File: config.mk
export PLATFORM = asap7
export DESIGN_NAME = paddle_reader
export DESIGN_NICKNAME = d
export VERILOG_FILES = /design/src/rtl/paddle_reader_pkg.sv /design/src/rtl/paddle_reader_sync_rise_detect.sv /design/src/rtl/paddle_reader.sv
export SDC_FILE = /design/constraint.sdc
export NUM_CORES = 1
export LEC_CHECK = 0
export BUFFER_PORTS_ARGS = -buffer_cell BUFx2_ASAP7_75t_R
export CAP_MARGIN = 20
export CORE_MARGIN = 1
export CORE_UTILIZATION = 60
export CORNER = TC
export CTS_CLUSTER_SIZE = 20
export DETAILED_ROUTE_END_ITERATION = 6
export GPL_TIMING_DRIVEN = 0
export HOLD_SLACK_MARGIN = 5.0
export PLACE_DENSITY_LB_ADDON = 0.2
export SKIP_LAST_GASP = 1
export SYNTH_ARGS = -nofsm -noshare
export SYNTH_HDL_FRONTEND = slang
export SYNTH_SLANG_ARGS = --single-unit
File: constraint.sdc
# times in ps, capacitances in fF
create_clock -name clk -period 520 [get_ports clk]
set_clock_uncertainty 20 [all_clocks]
set_input_delay 104 -clock clk [delete_from_list [all_inputs] [get_ports clk]]
set_output_delay 104 -clock clk [all_outputs]
set_load 0.5 [all_outputs]
File: src/rtl/paddle_reader_pkg.sv
// Shared definitions for the paddle position reader: FSM encoding and
// default measurement limits.
package paddle_reader_pkg;

  typedef enum logic [1:0] {
    ST_IDLE    = 2'd0,
    ST_MEASURE = 2'd1,
    ST_DONE    = 2'd2
  } state_t;

  localparam int MAX_LINES_DEF = 255;
  localparam int POS_MAX_DEF   = 239;
  localparam int CNT_W         = 8;

endpackage

File: src/rtl/paddle_reader_sync_rise_detect.sv
// Two-flop synchronizer for an asynchronous input followed by a
// single-cycle rising-edge pulse generator.
module sync_rise_detect (
  input  logic clk,
  input  logic reset,
  input  logic din,
  output logic level,
  output logic rise
);

  logic sync_p0;
  logic sync_p1;
  logic prev_p2;

  always_ff @(posedge clk or negedge reset) begin
    if (!reset) begin
      sync_p0 <= 1'b0;
      sync_p1 <= 1'b0;
      prev_p2 <= 1'b0;
    end else begin
      sync_p0 <= din;
      sync_p1 <= sync_p0;
      prev_p2 <= sync_p1;
    end
  end

  assign level = sync_p1;
  assign rise  = sync_p1 & ~prev_p2;

endmodule

File: src/rtl/paddle_reader.sv
// Measures the hsync line count from vsync to the paddle comparator edge,
// clamps it and publishes a two-tap averaged paddle position once per frame.
module paddle_reader
  import paddle_reader_pkg::*;
#(
  parameter int MAX_LINES = MAX_LINES_DEF,
  parameter int POS_MAX   = POS_MAX_DEF
) (
  input  logic       clk,
  input  logic       reset,
  input  logic       hpaddle,
  input  logic       hsync,
  input  logic       vsync,
  output logic [7:0] paddle_pos,
  output logic       paddle_valid,
  output logic       paddle_timeout
);

  localparam logic [CNT_W-1:0] MAX_L = CNT_W'(MAX_LINES);
  localparam logic [7:0]       POS_M = 8'(POS_MAX);

  function automatic logic [CNT_W-1:0] sat_inc(input logic [CNT_W-1:0] c);
    return (c >= MAX_L) ? MAX_L : c + 1'b1;
  endfunction

  function automatic logic [7:0] clamp_pos(input logic [CNT_W-1:0] s);
    return (s > POS_M) ? POS_M : s;
  endfunction

  function automatic logic [7:0] filt_avg(input logic [7:0] a, input logic [7:0] b);
    logic [8:0] sum;
    sum = {1'b0, a} + {1'b0, b};
    return sum[8:1];
  endfunction

  logic hpaddle_s, hsync_rise, vsync_rise;
  logic unused_hpaddle_rise, unused_hsync_lvl, unused_vsync_lvl;

  sync_rise_detect u_hpaddle_sync (
    .clk   (clk),
    .reset (reset),
    .din   (hpaddle),
    .level (hpaddle_s),
    .rise  (unused_hpaddle_rise)
  );

  sync_rise_detect u_hsync_sync (
    .clk   (clk),
    .reset (reset),
    .din   (hsync),
    .level (unused_hsync_lvl),
    .rise  (hsync_rise)
  );

  sync_rise_detect u_vsync_sync (
    .clk   (clk),
    .reset (reset),
    .din   (vsync),
    .level (unused_vsync_lvl),
    .rise  (vsync_rise)
  );

  state_t           state, state_d;
  logic [CNT_W-1:0] line_cnt, line_cnt_d;
  logic             cap_vld, cap_timeout;
  logic [CNT_W-1:0] cap_sample;

  // A vsync edge always restarts the count, so a frame whose measurement
  // was aborted still gets measured itself.
  always_comb begin
    state_d     = state;
    line_cnt_d  = line_cnt;
    cap_vld     = 1'b0;
    cap_timeout = 1'b0;
    cap_sample  = line_cnt;
    case (state)
      ST_IDLE, ST_DONE: begin
        if (vsync_rise) begin
          state_d    = ST_MEASURE;
          line_cnt_d = '0;
        end
      end
      ST_MEASURE: begin
        if (hpaddle_s) begin
          cap_vld = 1'b1;
          state_d = ST_DONE;
        end else if (vsync_rise) begin
          cap_vld     = 1'b1;
          cap_timeout = 1'b1;
        end else if (line_cnt == MAX_L) begin
          cap_vld     = 1'b1;
          cap_timeout = 1'b1;
          cap_sample  = MAX_L;
          state_d     = ST_DONE;
        end else if (hsync_rise) begin
          line_cnt_d = sat_inc(line_cnt);
        end
        if (vsync_rise) begin
          state_d    = ST_MEASURE;
          line_cnt_d = '0;
        end
      end
      default: state_d = ST_IDLE;
    endcase
  end

  // Stage p0: capture decision
  logic [CNT_W-1:0] sample_p0;
  logic             timeout_p0;
  logic             vld_p0;

  always_ff @(posedge clk or negedge reset) begin
    if (!reset) begin
      state      <= ST_IDLE;
      line_cnt   <= '0;
      sample_p0  <= '0;
      timeout_p0 <= 1'b0;
      vld_p0     <= 1'b0;
    end else begin
      state    <= state_d;
      line_cnt <= line_cnt_d;
      vld_p0   <= cap_vld;
      if (cap_vld) begin
        sample_p0  <= cap_sample;
        timeout_p0 <= cap_timeout;
      end
    end
  end

  // Stage p1: clamp, filter and publish
  logic first_pub;

  always_ff @(posedge clk or negedge reset) begin
    if (!reset) begin
      first_pub      <= 1'b1;
      paddle_pos     <= '0;
      paddle_valid   <= 1'b0;
      paddle_timeout <= 1'b0;
    end else begin
      paddle_valid <= vld_p0;
      if (vld_p0) begin
        paddle_pos     <= first_pub ? clamp_pos(sample_p0)
                                    : filt_avg(paddle_pos, clamp_pos(sample_p0));
        paddle_timeout <= timeout_p0;
        first_pub      <= 1'b0;
      end
    end
  end

endmodule

Word level (Yosys, flattened, before mapping)

Index checks and enable logic that the tools add are counted.

Add/sub/neg operators: 2
Bitwise gates (word level): 4
Eq/ne operators: 8
Magnitude comparators: 2
Reductions and logical operators: 5
Muxes and demuxes: 24

Operators by type and width:

| operator              | number |
|---|---|
| $mux W8               | 12 |
| $pmux W8 S2           | 1 |
| $add A8 B8 Y9         | 1 |
| $ne A3 B2 Y1 const B  | 3 |
| $add A8 B1 Y8 const B | 1 |
| $eq A8 B8 Y1 const B  | 1 |
| $ge A8 B8 Y1 const B  | 1 |
| $gt A8 B8 Y1 const B  | 1 |
| $mux W2               | 4 |
| $mux W1               | 6 |
| $reduce_and A5 Y1     | 1 |
| $ne A4 B2 Y1 const B  | 1 |
| $pmux W2 S2           | 1 |
| $and A1 B1 Y1         | 2 |
| $eq A2 B1 Y1 const B  | 1 |
| $eq A2 B2 Y1 const B  | 1 |
| $logic_not A2 Y1      | 1 |
| $ne A2 B1 Y1 const B  | 1 |
| $not A1 Y1            | 2 |
| $reduce_and A2 Y1     | 1 |
| $reduce_bool A2 Y1    | 1 |
| $reduce_or A2 Y1      | 1 |

Logic and storage cells: 62
Input bits: 5
Output and inout port bits: 10
Flip-flop bits (word level): 39

Depth between registers and ports, before layout

Gate-level depths: netlist of run 1.

Depth in word-level cells: 7
Depth in mapped cells: 12
Gate-level depth less buffers: 10

Modules after synthesis

A second synthesis of run 1 with hierarchy kept.

Cells, all modules: 239
Area, all modules: 34.730 um2

Modules (own cells, without submodules):

| module           | instances | cells each | area an instance (um2) | seq. area each (um2) |
|---|---|---|---|---|
| paddle_reader    | 1         | 218        | 30.356                 | 11.751 |
| sync_rise_detect | 3         | 7          | 1.458                  | 1.137 |

Least setup slack after synthesis of run 1

Ideal clock, no wire load.

Kind: register to register
Start: register sample_p0[6]
End: register paddle_pos[5]
Period minus slack after synthesis: 440.7 ps
Setup time: 21.7 ps
Slack: 79.3 ps
Data arrival time: 399.0 ps
Buffers on the path: 2
Cell stages (with the launch flop): 13
Required time: 478.3 ps
Cells stage by stage: DFFASRHQNx1 -> BUFx6f -> OR4x1 -> BUFx6f -> AOI21x1 -> FAx1 -> AND2x2 -> MAJx2 -> AO222x2 -> MAJx2 -> AOI21x1 -> OR4x1 -> AND4x2

Word-level cells in the longest chain between the ends: 4

Ends and longest elaborated chain:

| element                | line                 | source |
|---|---|---|
| start, declared        | paddle_reader.sv:108 | `logic [CNT_W-1:0] sample_p0;` |
| start signal, assigned | paddle_reader.sv:124 | `sample_p0 <= cap_sample;` |
| $gt A8 B8 Y1           | paddle_reader.sv:27  | `return (s > POS_M) ? POS_M : s;` |
| $mux W8 (*)            | paddle_reader.sv:27  |  |
| $add A8 B8 Y9          | paddle_reader.sv:32  | `sum = {1'b0, a} + {1'b0, b};` |
| $mux W8 (*)            | paddle_reader.sv:142 | `paddle_pos <= first_pub ? clamp_pos(sample_p0)` |
| end signal, assigned   | paddle_reader.sv:142 |  |
| end, declared          | paddle_reader.sv:14  | `output logic [7:0] paddle_pos,` |

Mark *: on every way between the ends. The rest lies on a longest branch, timed or not.
A chain may end at the register's enable or synchronous reset.

Worst setup path in the final report of run 1

Start: register sample_p0[7]
End: register paddle_pos[5]

Word-level cells in the longest chain between the ends: 4

Ends and longest elaborated chain:

| element          | line |
|---|---|
| $gt A8 B8 Y1 (*) | paddle_reader.sv:27 |
| $mux W8 (*)      | paddle_reader.sv:27 |
| $add A8 B8 Y9    | paddle_reader.sv:32 |
| $mux W8 (*)      | paddle_reader.sv:142 |

Marked as above.

==> key figures, run 1 <==
Status
  – Status: finished clean

Floorplanning
  – Starting Density: 62.34%
  – Die width: 9.264 um
  – Core area: ~51 um2
  – Row count: 26
  – Die Span Y: between 9 and 10 um
  – Die area: 85.82 um2
  – Number of I/O pins: 15

Cells and area
  – Final instance count without filler cells: ~330
  – Area Overhead vs Synth: 15.84%
  – Core Util, Final: between 70 and 80%
  – Layout cell share with drive strength beyond 1: about a third
  – Nets: approximately 280
  – # diodes: 0

Global route
  – Vias in the first global route: 1864
  – Global route total overflow: 0
  – First-pass GRT wire length: 852 um
  – Largest net degree at the start of global routing: 40
  – GRT Resource Usage Total: 7.629%

Clocking
  – CTS sink count: 39
  – H-tree depth: 2
  – CTS tree: done
  – CTS resizes: 0
  – Clock latency on the worst-skew pair: between 50 and 60 ps
  – Num CTS Buffers: 5
  – Hold buffers post-CTS: 0
  – Setup Buffers After CTS: 0
  – Worst-path clk slew: between 30 and 40 ps
  – Clock Root Buffer: BUFx2
  – Clk buf depth: 2

Placed design
  – Detailed Place HPWL: between 300 and 400 um
  – Dpl cells: 317
  – GP Congestion: 0.5444
  – IO buf count: 14

Setup path
  – Nature of the critical path endpoint: register
  – CP max stage cell: DFFASRHQNx1
  – Setup crit start kind: register
  – Crit path DAT: between 400 and 500 ps
  – Top delay family on crit path: simple AND/OR/NAND/NOR gates
  – Worst EP required: roughly 540 ps
  – Reg2reg setup slack: 57 ps
  – Buf/Inv on CP: 1
  – CP Class: register to register
  – CP Max Fanout: 10
  – CP peak stage delay: 85 ps
  – CP Cell Sequence: OR4x1 > BUFx6f > AOI21x1 > FAx1 > AND2x2 > MAJx2 > AO222x2 > MAJx2 > AOI21x1 > OR4x1 > AND4x2

Timing
  – Slew HR: between 40% and 50%
  – Fin. Hold Viols: 0
  – Period minus WS final: around 460 ps
  – Period utilization: 89.11%
  – RSZ-0062 raised after global routing: false
  – Max Fclk: 2.158 GHz
  – Slew @ Worst Pin: 168.8 ps
  – Final TNS setup: 0 ps
  – Final setup fails: 0
  – Final slew viol count: 0

Power
  – Static leakage: 0.02349 uW
  – Worst vdd ir: approximately 0.0021 V
  – PwrDens: around 10000 nW/um2
  – Tot Pwr: ~360 uW

Detailed routing
  – Via count: 1991
  – DRC Markers: 0
  – WL/cell: around 1.5 um
  – DRT Pass-1 Iters: 3
  – ANT nets after route: 0
  – DRT iter0 DRCs: 32
  – Vias per cell: 6.126
  – Final wirelength: approximately 490 um

Synth
  – Sequential area share after synthesis: between 40% and 50%
  – Yosys reg bits: 39
  – Post-Syn Instances: between 200 and 250
  – Avg Cell Area, Syn: 0.1487 um2
  – Yosys cell types: 38
  – Yosys warns: 1
  – Synth Cell Area: ~32 um2

Flow run
  – Maxcap violations: 0

Worst hold path
  – HP Class: primary input to register
power by group:
part           internal [uW]  switching (uW)
clock network           25.1            29.2
registers               97.6            24.5
logic                    105            75.5
metal layers:
layer | routed length [um] | global-route usage, % | part of all wire (%)
M7 | 0 | 0 | 0
M6 | 0 | 0 | 0
M5 | 12 | 1.972 | 2.4
M4 | 33 | 2.550 | 6.7
M3 | 269 | 16.45 | 55
M2 | 179 | 16.07 | 36
cells in the mapped netlist:
library cell  count  area (um2)
NAND2x1          13       1.137
AOI22x1           3      0.4374
OA211x2           4      0.4666
MAJx2             5      0.6561
AOI21x1          10       1.166
OA31x2            1      0.2187
AND5x1            1      0.1166
AO32x1            2      0.2333
OR2x2             5      0.4374
AO22x1            2      0.2624
AO222x2           1      0.1750
FAx1              1      0.2041
XOR2x2            2      0.3208
NAND2x2           1      0.1458
INVx2             1     0.05832
BUFx4f            1      0.1166
OR5x1             1      0.1166
AND4x1            1      0.1021
OAI21x1           4      0.4666
INVx1            30       1.312
AND3x1            3      0.2624
XNOR2x2           9       1.443
OR4x1             5      0.5103
AOI211x1          1      0.1750
BUFx2             2      0.1458
DFFASRHQNx1      39       14.78
BUFx3             1     0.08748
TIEHIx1           1     0.04374
NAND3x1           1      0.1604
NOR2x1            7      0.6124
BUFx6f            2      0.2916
AO21x1           14       1.225
AND2x2           19       1.662
AND4x2            1      0.1166
XNOR2x1           1      0.1750
OAI22x1           1      0.1458
OR3x1             4      0.3499
OA21x2           13       1.327
final timing paths:
path / cells past startpoint / from / end
max reg2reg: 11 / sample_p0[7]$_DFFE_PN0P_ / paddle_pos[5]$_DFFE_PN0P_
min: 1 / hpaddle / u_hpaddle_sync.sync_p0$_DFF_PN0_
max: 11 / sample_p0[7]$_DFFE_PN0P_ / paddle_pos[5]$_DFFE_PN0P_
max in group asynchronous: 1 / reset / first_pub$_DFFE_PN1P_
min in group asynchronous: 1 / reset / u_hsync_sync.level$_DFF_PN0_
min reg2reg: 1 / u_vsync_sync.sync_p0$_DFF_PN0_ / u_vsync_sync.level$_DFF_PN0_
placed cells by master, fill, tap and decap left out, types with 5 or more instances in the layout:
cell         instances
DFFASRHQNx1         39
TIEHIx1             39
INVx1               30
BUFx2               21
AND2x2              19
AO21x1              14
NAND2x1             13
OA21x2              13
AOI21x1             10
XNOR2x2              9
NOR2x1               7
OR4x1                5
OR2x2                5
MAJx2                5
registers in the layout, indices dropped and copies added (netlist names), 2 cells and up:
| name | count |
|---|---|
| paddle_pos | 8 |
| sample_p0 | 8 |
| state | 2 |
| line_cnt | 8 |
layout make-up:
type,count,area (um2)
Sequential cell,39,14.78
Fill cell,281,14.11
Buffer,6,0.6415
Clock inverter,1,0.07290
Clock buffer,7,0.7436
Tie cell,39,1.706
Multi-Input combinational cell,136,14.83
Timing Repair Buffer,14,1.021
Tap cell,52,1.516
Inverter,31,1.371
cell families after synthesis:
family | share of synthesized area, %
AOI/OAI and AO/OA | 19.89
adders and majority gates | 2.716
and+or+nand+nor | 18.09
buffers and inverters | 6.354
DFF | 46.69
other | 0.1381
xor gates and xnor gates | 6.123
metrics by stage:
step	cell area (um2)	hold slack [ps]	worst slack [ps]
3_3_place_gp	35.87	27.30	64.21
4_1_cts	36.68	23.61	58.63
6_report	36.68	24.63	56.62
3_5_place_dp	35.87	28.02	62.88
2_1_floorplan	33.33	26.63	79.27
5_1_grt	36.68	18.90	44.22
No activity file was read; power rests on OpenSTA's default activity.
==> run 2, diff against run 1 <==
Settings changed: PLACE_DENSITY from default to 0.81, PLACE_DENSITY_LB_ADDON 0.2 to default.
==> key figures, run 2 (synthesis gave the netlist of run 1 again) <==
Detailed routing
  – Vias per cell: 6.209 (was 6.126)
  – Via count: 2018 (was 1991)
  – DRT iter0 DRCs: 24 (was 32)
  – DRC Markers: 0 (unchanged)
  – DRT Pass-1 Iters: 4 (was 3)
  – ANT nets after route: 0 (unchanged)
  – WL/cell: 1.471 um (was 1.517 um)
  – Final wirelength: 478 um (was 493 um)

Floorplanning
  – Core area: 50.80 um2 (unchanged)
  – Die Span Y: 9.264 um (unchanged)
  – Die width: 9.264 um (unchanged)
  – Row count: 26 (unchanged)
  – Number of I/O pins: 15 (unchanged)
  – Starting Density: 62.34% (unchanged)
  – Die area: 85.82 um2 (unchanged)

Placed design
  – IO buf count: 14 (unchanged)
  – Placed Area: 35.87 um2 (unchanged)
  – Detailed Place HPWL: 363.5 um (was 382.7 um)
  – GP Congestion: 0.5488 (was 0.5444)

Global route
  – GRT Resource Usage Total: 7.439% (was 7.629%)
  – Largest net degree at the start of global routing: 40 (unchanged)
  – Global route total overflow: 0 (unchanged)
  – Vias in the first global route: 1947 (was 1864)
  – First-pass GRT wire length: 835 um (was 852 um)

Power
  – PwrDens: 9556 nW/um2 (was 9737 nW/um2)
  – Worst vdd ir: 0.001789 V (was 0.002089 V)
  – Static leakage: 0.02322 uW (was 0.02349 uW)

Clocking
  – H-tree depth: 2 (unchanged)
  – Clock latency on the worst-skew pair: 57 ps (was 53 ps)
  – Hold buffers post-CTS: 0 (unchanged)
  – Setup Buffers After CTS: 0 (unchanged)
  – Clock Root Buffer: BUFx2 (unchanged)
  – CTS sink count: 39 (unchanged)
  – CTS resizes: 0 (unchanged)
  – Worst-path clk slew: 42 ps (was 36 ps)
  – Clk buf depth: 2 (unchanged)
  – Num CTS Buffers: 5 (unchanged)
  – CTS tree: done (unchanged)

Setup path
  – Setup crit start kind: register (unchanged)
  – Buf/Inv on CP: 1 (unchanged)
  – Worst EP required: 544 ps (was 537 ps)
  – Worst r2r path cells: 11 (unchanged)
  – Nature of the critical path endpoint: register (unchanged)
  – FF-to-FF End: paddle_pos[5]$_DFFE_PN0P_ (unchanged)
  – CP Cell Sequence: OR4x1 > BUFx6f > AOI21x1 > FAx1 > AND2x2 > MAJx2 > AO222x2 > MAJx2 > AOI21x1 > OR4x1 > AND4x2 (unchanged)
  – Reg2reg start: sample_p0[7]$_DFFE_PN0P_ (unchanged)
  – CP max stage cell: DFFASRHQNx1 (unchanged)
  – Top delay family on crit path: simple AND/OR/NAND/NOR gates (unchanged)
  – Crit path DAT: 485 ps (was 481 ps)
  – CP Class: register to register (unchanged)
  – Reg2reg setup slack: 60 ps (was 57 ps)
  – CP Max Fanout: 10 (unchanged)
  – CP peak stage delay: 87 ps (was 85 ps)

Cells and area
  – Largest registers: line_cnt (8), paddle_pos (8), sample_p0 (8) (unchanged)
  – Area Overhead vs Synth: 15.33% (was 15.84%)
  – Final instance area: 36.52 um2 (was 36.68 um2)
  – Nets: 278 (unchanged)
  – # diodes: 0 (unchanged)
  – Layout cell share with drive strength beyond 1: 32.97% (unchanged)
  – Commonest cells after routing, fill and taps aside: DFFASRHQNx1, TIEHIx1, INVx1 (unchanged)

Timing
  – Final TNS setup: 0 ps (unchanged)
  – Period minus WS final: 460.3 ps (was 463.4 ps)
  – Final slew viol count: 0 (unchanged)
  – Final setup fails: 0 (unchanged)
  – Max Fclk: 2.173 GHz (was 2.158 GHz)
  – Fin. Hold Viols: 0 (unchanged)
  – Slew HR: 45.60% (was 47.26%)
  – Slew @ Worst Pin: 174.1 ps (was 168.8 ps)
  – RSZ-0062 raised after global routing: false (unchanged)
  – Period utilization: 88.51% (was 89.11%)

Worst hold path
  – Hold Path End: u_hsync_sync.sync_p0$_DFF_PN0_ (was u_hpaddle_sync.sync_p0$_DFF_PN0_)
  – Worst hold stages: 1 (unchanged)
  – HP Class: primary input to register (unchanged)
  – Hold_sp: hsync (was hpaddle)

Status
  – Status: finished clean (unchanged)

Flow run
  – Maxcap violations: 0 (unchanged)
==> run 2: cell types whose count changed in the layout (fill, tap and decap cells not counted) <==
cell,delta
BUFx8,-1
INVx6,+1
BUFx10,-1
INVx3,-1
INVx4,+2
==> run 2: worst max-delay path by stage <==
stage | start | endpoint | slack, ps | cells after the start
after floorplan | sample_p0[6]$_DFFE_PN0P_ | paddle_pos[5]$_DFFE_PN0P_ | 79 | 12
after global placement | sample_p0[6]$_DFFE_PN0P_ | paddle_pos[5]$_DFFE_PN0P_ | 64 | 12
after detailed placement | sample_p0[6]$_DFFE_PN0P_ | paddle_pos[5]$_DFFE_PN0P_ | 63 | 12
after CTS | sample_p0[6]$_DFFE_PN0P_ | paddle_pos[5]$_DFFE_PN0P_ | 60 | 12
after global routing | sample_p0[6]$_DFFE_PN0P_ | paddle_pos[5]$_DFFE_PN0P_ | 46 | 12
final | sample_p0[7]$_DFFE_PN0P_ | paddle_pos[5]$_DFFE_PN0P_ | 60 | 11
==> run 2: final cells by class <==
cell class	instances	area [um2]
clock buffer	5	0.3645
inverter	31	1.371
timing repair buffer	14	1.021
sequential	39	14.78
tie	39	1.706
buffer	6	0.6415
clock inverter	3	0.2916
multi-input combinational	136	14.83
tap	52	1.516
fill	299	14.27
==> run 2: metal layers <==
metal | track usage [%] | vias up | wire [um]
M7 | 0 | - | 0
M6 | 0 | 0 | 0
M5 | 2.613 | 0 | 12
M4 | 2.030 | 14 | 33
M3 | 15.79 | 100 | 255
M2 | 15.80 | 1120 | 176
M1 | - | 784 | -
==> run 2: worst register-to-register path, stage by stage (launching register included) <==
cell         delay (ps)
DFFASRHQNx1          87
OR4x1                50
BUFx6f               25
AOI21x1              19
FAx1                 38
AND2x2               33
MAJx2                27
AO222x2              43
MAJx2                31
AOI21x1              20
OR4x1                22
AND4x2               33
==> run 2: metrics by stage <==
step           std cells  total power, uW  hold WS (ps)  util, %  setup slack [ps]
3_3_place_gp         317            301.9         26.81    70.61             63.94
3_5_place_dp         317            304.4         28.08    70.61             62.53
2_1_floorplan        251            278.8         26.63        -             79.27
4_1_cts              325            349.0         18.65    71.90             59.67
5_1_grt              325            361.9         15.42    71.90             45.52
6_report             325            349.0         19.36    71.90             59.73
==> run 2: report_power, final <==
group,internal (uW),switching [uW],leakage (uW)
Clock,13.1,34.0,0.000699
Sequential,97.4,24.5,0.00650
Combinational,105,74.7,0.0160
==> run 3, diff against run 2 <==
Settings changed: CORE_UTILIZATION 60 to 61, MAX_ROUTING_LAYER from default to M5, PLACE_DENSITY 0.81 to 0.82, SLEW_MARGIN from default to 25, SYNTH_HIERARCHICAL from default to 1, SYNTH_MINIMUM_KEEP_SIZE from default to 0.
==> key figures, run 3 <==
Clocking
  – Hold buffers post-CTS: 0 (unchanged)
  – Clock Root Buffer: BUFx2 (unchanged)
  – Worst-path clk slew: 35 ps (was 42 ps)
  – H-tree depth: 2 (unchanged)
  – CTS tree: done (unchanged)
  – Setup Buffers After CTS: 0 (unchanged)
  – CTS sink count: 39 (unchanged)
  – Num CTS Buffers: 5 (unchanged)
  – Clk buf depth: 2 (unchanged)
  – CTS resizes: 0 (unchanged)
  – Clock latency on the worst-skew pair: 53 ps (was 57 ps)

Worst hold path
  – Worst hold stages: 1 (unchanged)
  – Hold Path End: u_hpaddle_sync/level$_DFF_PN0_ (was u_hsync_sync.sync_p0$_DFF_PN0_)
  – Hold_sp: u_hpaddle_sync/sync_p0$_DFF_PN0_ (was hsync)
  – HP Class: register to register (was primary input to register)

Power
  – Worst vdd ir: 0.002356 V (was 0.001789 V)
  – PwrDens: 11590 nW/um2 (was 9556 nW/um2)
  – Static leakage: 0.02528 uW (was 0.02322 uW)
  – Tot Pwr: 449.6 uW (was 349.0 uW)

Floorplanning
  – Number of I/O pins: 15 (unchanged)
  – Die width: 9.488 um (was 9.264 um)
  – Starting Density: 62.96% (was 62.34%)
  – Die Span Y: 9.488 um (was 9.264 um)
  – Core area: 54.33 um2 (was 50.80 um2)
  – Die area: 90.02 um2 (was 85.82 um2)
  – Row count: 27 (was 26)

Synth
  – Yosys warns: 35 (was 1)
  – Post-Syn Instances: 237 (was 213)
  – Avg Cell Area, Syn: 0.1443 um2 (was 0.1487 um2)
  – Synth Cell Area: 34.21 um2 (was 31.67 um2)

Setup path
  – Nature of the critical path endpoint: register (unchanged)
  – Reg2reg start: sample_p0[7]$_DFFE_PN0P_ (unchanged)
  – Worst EP required: 537 ps (was 544 ps)
  – CP Max Fanout: 10 (unchanged)
  – Crit path DAT: 500 ps (was 485 ps)
  – Reg2reg setup slack: 37 ps (was 60 ps)
  – CP Class: register to register (unchanged)
  – FF-to-FF End: paddle_pos[5]$_DFFE_PN0P_ (unchanged)
  – Worst r2r path cells: 10 (was 11)
  – Setup crit start kind: register (unchanged)

Timing
  – Final slew viol count: 0 (unchanged)
  – Fin. Hold Viols: 0 (unchanged)
  – Slew HR: 45.34% (was 45.60%)
  – Period minus WS final: 482.5 ps (was 460.3 ps)
  – Period utilization: 92.80% (was 88.51%)
  – Final setup fails: 0 (unchanged)
  – Slew @ Worst Pin: 174.9 ps (was 174.1 ps)
  – Final TNS setup: 0 ps (unchanged)
  – RSZ-0062 raised after global routing: false (unchanged)
  – Max Fclk: 2.072 GHz (was 2.173 GHz)

Cells and area
  – Filler cell count: 309 (was 299)
  – Final instance area: 38.78 um2 (was 36.52 um2)
  – Largest registers: line_cnt (8), paddle_pos (8), sample_p0 (8) (unchanged)
  – Commonest cells after routing, fill and taps aside: DFFASRHQNx1, TIEHIx1, BUFx2 (was DFFASRHQNx1, TIEHIx1, INVx1)
  – # diodes: 0 (unchanged)
  – Area Overhead vs Synth: 13.38% (was 15.33%)
  – Nets: 299 (was 278)
  – Layout cell share with drive strength beyond 1: 36.30% (was 32.97%)

Detailed routing
  – WL/cell: 1.581 um (was 1.471 um)
  – DRT Pass-1 Iters: 4 (unchanged)
  – WL M2: 198 um (was 176 um)
  – WL M4: 47 um (was 33 um)
  – Via count: 2262 (was 2018)
  – M3 wire len: 290 um (was 255 um)
  – DRC Markers: 0 (unchanged)
  – DRT iter0 DRCs: 49 (was 24)
  – Final wirelength: 547 um (was 478 um)
  – Vias per cell: 6.538 (was 6.209)
  – ANT nets after route: 0 (unchanged)

Flow run
  – Maxcap violations: 0 (unchanged)

Global route
  – GRT Resource Usage Total: 10.35% (was 7.439%)
  – Global route total overflow: 0 (unchanged)
  – First-pass GRT wire length: 922 um (was 835 um)
  – Largest net degree at the start of global routing: 40 (unchanged)
  – Vias in the first global route: 2125 (was 1947)

Placed design
  – Detailed Place HPWL: 405 um (was 363.5 um)
  – IO buf count: 14 (unchanged)
  – Placed Area: 38.33 um2 (was 35.87 um2)
  – GP Congestion: 0.6047 (was 0.5488)

Status
  – Status: finished clean (unchanged)
## run 3: area by class of cell
class                      count  area, um2  area share [%]
sequential                    39      14.78           38.12
clock buffer                   5     0.3645          0.9398
tap                           54      1.575           4.060
multi-input combinational    154      16.78           43.27
timing repair buffer          14      1.021           2.632
buffer                        13      1.137           2.932
clock inverter                 1    0.08748          0.2256
tie                           39      1.706           4.398
inverter                      27      1.327           3.421
## run 3: worst max-delay path: stages, from the launching register on
cell and delay, ps:
DFFASRHQNx1 92, OR4x1 62, BUFx3 38, NAND2x1 24
FAx1 39, AND2x2 33, MAJx2 27, AO222x2 46
AOI221x1 28, OR5x1 30, OA211x2 26
## run 3: how the worst max path moves through the flow
stage                        startpoint                   endpoint
4_1_cts        sample_p0[7]$_DFFE_PN0P_  paddle_pos[5]$_DFFE_PN0P_
6_report       sample_p0[7]$_DFFE_PN0P_  paddle_pos[5]$_DFFE_PN0P_
3_5_place_dp   sample_p0[7]$_DFFE_PN0P_  paddle_pos[5]$_DFFE_PN0P_
5_1_grt        sample_p0[7]$_DFFE_PN0P_  paddle_pos[5]$_DFFE_PN0P_
2_1_floorplan  sample_p0[6]$_DFFE_PN0P_  paddle_pos[5]$_DFFE_PN0P_
3_3_place_gp   sample_p0[7]$_DFFE_PN0P_  paddle_pos[5]$_DFFE_PN0P_
## run 3: per-stage QoR
stage	setup slack, ps	utilization, %	cells	hold WS (ps)
after floorplan	76.85	-	272	26.63
after global placement	50.27	70.56	340	26.62
after global routing	30.27	71.39	346	21.16
final	37.46	71.39	346	21.96
after CTS	39.50	71.39	346	21.60
after detailed placement	45.96	70.56	340	27.76
## run 3: metal layers
layer | track usage (%) | share of wire, % | vias to the layer above
M3 | 17.84 | 53 | 107
M6 | - | 0 | 0
M7 | - | 0 | -
M2 | 16.52 | 36 | 1269
M1 | - | - | 866
M4 | 2.021 | 8.6 | 20
M5 | 1.967 | 2.0 | 0
## run 3: power breakdown
group          switching [uW]  leakage, uW  internal [uW]  total, uW
Sequential               27.8      0.00661            112        140
Combinational             126       0.0182            145        271
Clock                    28.0     0.000443           10.9       38.9
